## src/rtl/sixbitpow_seq.sv

```systemverilog
// rtl/sixbitpow_seq.sv - sequential ain^bin controller, one multiply per clock
//
// Computes ain^bin mod 2^WIDTH by repeated multiplication. It also keeps a
// sticky flag for any product bits lost to truncation.
//
// Ports:
//   clk       system clock, rising edge
//   rst       asynchronous active-high reset
//   start     request an operation; sampled only in IDLE
//   ain, bin  base and exponent, captured when start is accepted
//   pow       registered result, updated on entry to DONE
//   overflow  registered flag, set when the true power exceeds 2^WIDTH-1
//   busy      high in RUN and DONE
//   done      one-cycle pulse while in DONE
module sixbitpow_seq #(
   parameter int WIDTH = 6
) (
   input  logic             clk,
   input  logic             rst,
   input  logic             start,
   input  logic [WIDTH-1:0] ain,
   input  logic [WIDTH-1:0] bin,
   output logic [WIDTH-1:0] pow,
   output logic             overflow,
   output logic             busy,
   output logic             done
);

   typedef enum logic [1:0] {
      IDLE = 2'd0,
      RUN  = 2'd1,
      DONE = 2'd2
   } state_t;

   localparam logic [WIDTH-1:0] ONE = {{(WIDTH-1){1'b0}}, 1'b1};

   state_t           state;
   state_t           state_nxt;
   logic [WIDTH-1:0] a_q;
   logic [WIDTH-1:0] acc;
   logic [WIDTH-1:0] cnt;
   logic             ovf_q;
   logic             cnt_zero;
   logic [2*WIDTH-1:0] prod;

   assign cnt_zero = (cnt == '0);

   // The full-width product exposes the bits dropped by truncation. Those
   // bits feed the sticky overflow flag. The low half is exact mod 2^WIDTH.
   assign prod = {{WIDTH{1'b0}}, acc} * {{WIDTH{1'b0}}, a_q};

   always_ff @(posedge clk or posedge rst) begin
      if (rst) begin
         state <= IDLE;
      end else begin
         state <= state_nxt;
      end
   end

   always_comb begin
      state_nxt = state;
      busy      = 1'b0;
      done      = 1'b0;
      case (state)
         IDLE: begin
            if (start) begin
               state_nxt = RUN;
            end
         end
         RUN: begin
            busy = 1'b1;
            if (cnt_zero) begin
               state_nxt = DONE;
            end
         end
         DONE: begin
            busy      = 1'b1;
            done      = 1'b1;
            state_nxt = IDLE;
         end
         default: begin
            state_nxt = IDLE;
         end
      endcase
   end

   always_ff @(posedge clk or posedge rst) begin
      if (rst) begin
         a_q      <= '0;
         acc      <= ONE;
         cnt      <= '0;
         ovf_q    <= 1'b0;
         pow      <= '0;
         overflow <= 1'b0;
      end else begin
         case (state)
            IDLE: begin
               if (start) begin
                  a_q   <= ain;
                  cnt   <= bin;
                  acc   <= ONE;
                  ovf_q <= 1'b0;
               end
            end
            RUN: begin
               if (!cnt_zero) begin
                  acc   <= prod[WIDTH-1:0];
                  ovf_q <= ovf_q | (prod[2*WIDTH-1:WIDTH] != '0);
                  cnt   <= cnt - ONE;
               end else begin
                  // pow and overflow change only here, so they hold the
                  // previous result for the whole of RUN.
                  pow      <= acc;
                  overflow <= ovf_q;
               end
            end
            default: begin
            end
         endcase
      end
   end

endmodule
```

## config.mk

```make
export PLATFORM = ihp-sg13g2
export DESIGN_NAME = sixbitpow_seq
export DESIGN_NICKNAME = d
export VERILOG_FILES = /design/src/rtl/sixbitpow_seq.sv
export SDC_FILE = /design/constraint.sdc
export NUM_CORES = 1
export LEC_CHECK = 0
export BUFFER_PORTS_ARGS = -buffer_cell sg13g2_buf_2
export CORE_MARGIN = 20
export CORE_UTILIZATION = 55
export CTS_CLUSTER_DIAMETER = 60
export DETAILED_ROUTE_END_ITERATION = 10
export GPL_ROUTABILITY_DRIVEN = 0
export PLACE_DENSITY = 0.84
export SLEW_MARGIN = 5
export SYNTH_ARGS = -nofsm -noshare
export SYNTH_HDL_FRONTEND = slang
export SYNTH_SLANG_ARGS = --single-unit
```

## constraint.sdc

```tcl
create_clock -name clk -period 2 [get_ports clk]
set_input_delay 0.3 -clock clk [delete_from_list [all_inputs] [get_ports clk]]
set_output_delay 0.3 -clock clk [all_outputs]
set_load 0.01 [all_outputs]
```

# Yosys cells after proc, flatten, opt, wreduce, memory -nomap -nowiden
# Index checks and enable logic that the tools add are counted.
# classes
addsub,1
n_mux,14
multipliers,1
n_eq_ne,5
reduce_logical,9
bitwise,1
# ops
cell,count
6-bit 2-to-1 mux,4
6-bit one-hot mux with 2 select lines,2
6-bit by 6-bit multiplier with 12-bit output,1
6-bit logical NOT,1
"2-bit inequality test, second input constant",3
2-bit AND reduction,3
6-bit nonzero test,1
"6-bit by 1-bit subtractor with 6-bit output, second input constant",1
1-bit 2-to-1 mux,4
2-bit 2-to-1 mux,2
2-bit one-hot mux with 2 select lines,1
3-bit AND reduction,1
"2-bit by 1-bit equality test with 1-bit output, second input constant",1
"2-bit equality test, second input constant",1
2-bit logical NOT,1
1-bit one-hot mux with 2 select lines,1
2-bit nonzero test,1
2-bit OR reduction,1
1-bit OR,1
# word_totals
elab_cells,38
input_bits,15
output_inout_bits,9
register_bits,28

# Longest topological paths before layout
# depth
word_depth,5
mapped_depth,13
mapped_depth_nobuf,11

# Worst setup path after synthesis
# OpenSTA, ideal clock, no wires.
# synth_path
path_kind,reg-to-reg
start,reg a_q[3]
end,reg ovf_q
period_less_slack_ps,1854
path_stages_with_launch,13
t_required_ps,1868
arrival_ps,1721
setup_slack_ps,146
path_cell_list,dfrbpq_1 buf_8 nand2b_2 and2_1 a221oi_1 xnor2_1 xnor2_1 a221oi_1 nor2_2 nor4_2 a221oi_1 a221oi_1 a22oi_1
# synth_via
elab_chain_len,5
# synth_lines
element,line_no,rtl
start: declaration,39,logic [WIDTH-1:0] a_q;
start signal: assignment,99,a_q <= ain;
6-bit by 6-bit multiplier with 12-bit output,50,"assign prod = {{WIDTH{1'b0}}, acc} * {{WIDTH{1'b0}}, a_q};"
6-bit nonzero test,108,ovf_q <= ovf_q | (prod[2*WIDTH-1:WIDTH] != '0);
1-bit OR,108,
1-bit 2-to-1 mux,106,if (!cnt_zero) begin
1-bit one-hot mux with 2 select lines,96,case (state)
end signal: assignment,108,
end: declaration,42,logic ovf_q;
# No other way between the ends. The select of a mux whose other input is x is not followed.
# A chain may end at the register's enable or synchronous reset.

# Worst setup path in the final report
# Ends and elaborated chain as after synthesis.

==> impl_metrics.py <==
metrics = {
    "worst_setup_path": {
        "worstSetupEndpointType": "flop",
        "crit_start": "a_q[3]",
        "crit_path_max_fanout": 5,
        "ff2ff_path_depth": 14,
        "cp.arrival_ns": 2.03,
        "required_ns": 2.08,
        "reg2reg_from": "a_q[3]",
        "crit_path_start_kind": "flop",
        "timing.rr.end": "ovf_q",
        "r2r_setup_slack_ns": 0.05,
        "crit_type": "reg -> reg",
    },
    "placement": {
        "portBuffers": 23,
        "place_area_um2": 4678,
        "dp.cells": 372,
        "post-place-ws_ns": -0.03743,
        "dp_hpwl_um": 6645,
    },
    "sta": {
        "setup_viol": 0,
        "hold_viol": 0,
        "worst_slack_ns": 0.05137,
        "worstMarginPinSlew_ns": 0.3846,
        "hold-worst-slack_ns": 0.2533,
        "maxSlewHeadroom": 0.8466,
        "period_needed_ns": 1.949,
        "drv_fanout": 0,
        "rsz0062_at_grt": "yes",
        "fin_skew_ns": 0.006065,
        "fin_crit_sh": 0.9743,
        "fmax_ghz": 0.5132,
        "drv_slew": 0,
        "tns_ns": 0,
    },
    "grt": {
        "grt_antenna_before_repair": 0,
        "grt.overflow.total": 0,
        "grt_pass1_vias": 2380,
        "grt_max_degree": 9,
        "grt_usage": 0.07139,
        "grt_pass1_wl_um": 13830,
    },
    "power_and_ir_drop": {
        "leakage_nw": 178.1,
        "finalPower_mw": 3.630,
        "powerDensity_nw_per_um2": 740.0,
        "ir_drop_uv": 8008,
    },
    "layout": {
        "fill_cells": 390,
        "final_area_um2": 4906,
        "fin_nets": 408,
        "drive_gt1_frac": 0.1458,
        "register_area_um2": 1384,
        "fin_util": 0.6644,
        "instances_no_fill": 391,
        "multi_input_area_um2": 2749,
        "antennaDiodeCount": 0,
        "area_growth_pct": 12.29,
    },
    "run_status": {
        "status": "complete, no violations",
    },
    "clock_network": {
        "clk_latency_ns": 0.20,
        "clock_path_buffers": 2,
        "cts_tree": "done",
        "cts.htree.levels": 2,
        "clkSinkCount": 28,
        "root_buffer": "buf_4",
        "cts_hold_buffers": 0,
        "cts_buffers": 5,
        "clkTransAtPathRegs_ns": 0.05,
    },
    "worst_hold_path": {
        "hp-start": "ain[5]",
        "hold-path-endpoint": "a_q[5]",
        "whs_path_depth": 3,
        "hp-class": "in -> reg",
    },
    "yosys": {
        "yosys_warnings": 1,
        "synth_common_cells": "nand2_1 (53), o21ai_1 (39), dfrbpq_1 (28), xnor2_1 (28), nor2_1 (21)",
        "netlist_area_um2": 4369,
        "synth.avg_cell_area_um2": 13.36,
        "yosysTopAreaCell": "dfrbpq_1",
        "syn-num-nets": 342,
        "synth_cell_types": 33,
        "ys_ff_latch": 28,
        "synth.most_common_cell": "nand2_1",
        "synth_top_area_frac": 0.3140,
        "netlist_instances": 327,
        "synth_ff_type": "dfrbpq_1",
        "synth.area.top_cells": "dfrbpq_1 (31%), xnor2_1 (9.3%), nand2_1 (8.8%)",
        "yosysSeqAreaShare": 0.3140,
    },
    "routing": {
        "dr.first_iter.drc_count": 149,
        "dr.max_layer_used": "Metal4",
        "drtAntennaViolNets": 0,
        "dr.pass1.iters": 4,
        "routedWlPerCell_um": 21.89,
        "wl_metal2_um": 4733,
        "wl_metal3_um": 3432,
        "dr_wl_metal4_um": 392,
        "drc": 0,
        "drt-vias-per-instance": 6.294,
        "dr_total_vias": 2461,
        "routed_wirelength_um": 8558,
    },
    "floorplan": {
        "ioPinCount": 24,
        "fp-row-count": 22,
        "dieArea_um2": 16670,
        "start_util": 0.5916,
        "core_area_um2": 7385,
        "tap_cells": 0,
        "fp.dieH_um": 129.1,
        "die_w_um": 129.1,
    },
    "run": {
        "cap_violations": 0,
    },
}
[placed cells by master (no fill, tap or decap), drive strengths merged]
master,netlist,routed
buf,18,82
nand2,57,57
o21ai,39,39
xnor2,28,28
dfrbpq,28,28
nor2,22,22
inv,15,15
nand3,14,14
a21oi,13,13
mux2,11,11
a22oi,10,10
and2,9,9
nand2b,9,9
nor3,8,8
nor2b,8,8
xor2,7,7
or2,6,6
a221oi,6,6
nor4,5,5
or4,4,4
or3,2,2
and3,2,2
a21o,2,2
nand4,2,2
nand3b,2,2
[area by class of cell]
type / count / share of cell area
inverter: 15 / 0.01664
clock buffer: 5 / 0.01479
timing repair buffer: 77 / 0.1261
multi-input combinational: 266 / 0.5603
sequential: 28 / 0.2822
[cells by family after synthesis]
family,Yosys count,synth area share
buffers and inverters,33,0.06313
xor gates and xnor gates,35,0.1163
and+or+nand+nor,150,0.3024
muxes,11,0.04569
DFF,28,0.3140
AOI/OAI and AO/OA,70,0.1586
[worst max-delay path, cell delays in order, from the launching register on]
cell      delay (ns)
dfrbpq_2        0.23
buf_1           0.10
nand2_1         0.07
and2_1          0.08
a221oi_1        0.18
xnor2_1         0.16
xnor2_1         0.13
a221oi_1        0.10
buf_2           0.11
buf_1           0.07
o21ai_1         0.08
a21oi_1         0.08
o21ai_1         0.17
mux2_1          0.20
a22oi_1         0.08
[timing repair]
action                     4_1_cts  5_1_grt
setup buffers                    2       12
gates resized for setup          0       15
pin swaps                        2       18
setup endpoints to repair        1        1
[per-layer routing]
metal | up-vias | GRT usage
Metal1 | 1261 | -
Metal2 | 1109 | 0.1868
Metal3 | 91 | 0.1067
Metal4 | 0 | 0.002006
Metal5 | - | 0
[registers in the layout (all words and copies together) (netlist names)]
| register | count |
|---|---|
| acc | 6 |
| state | 2 |
| cnt | 6 |
| pow | 6 |
| overflow | 1 |
| ovf_q | 1 |
| a_q | 6 |
[where the power goes]
part | switching (mW) | internal [mW]
combinational | 1.18 | 0.950
sequential | 0.168 | 1.12
clock | 0.115 | 0.0926
[how the worst max path moves through the flow]
stage	to	slack [ns]	cells past startpoint
global route	ovf_q	-0.08	15
finish	ovf_q	0.05	14
floorplan	ovf_q	0.15	12
CTS	ovf_q	0.007	12
global placement	ovf_q	0.06	13
detailed placement	ovf_q	-0.04	12
No activity file was read; power rests on OpenSTA's default activity.
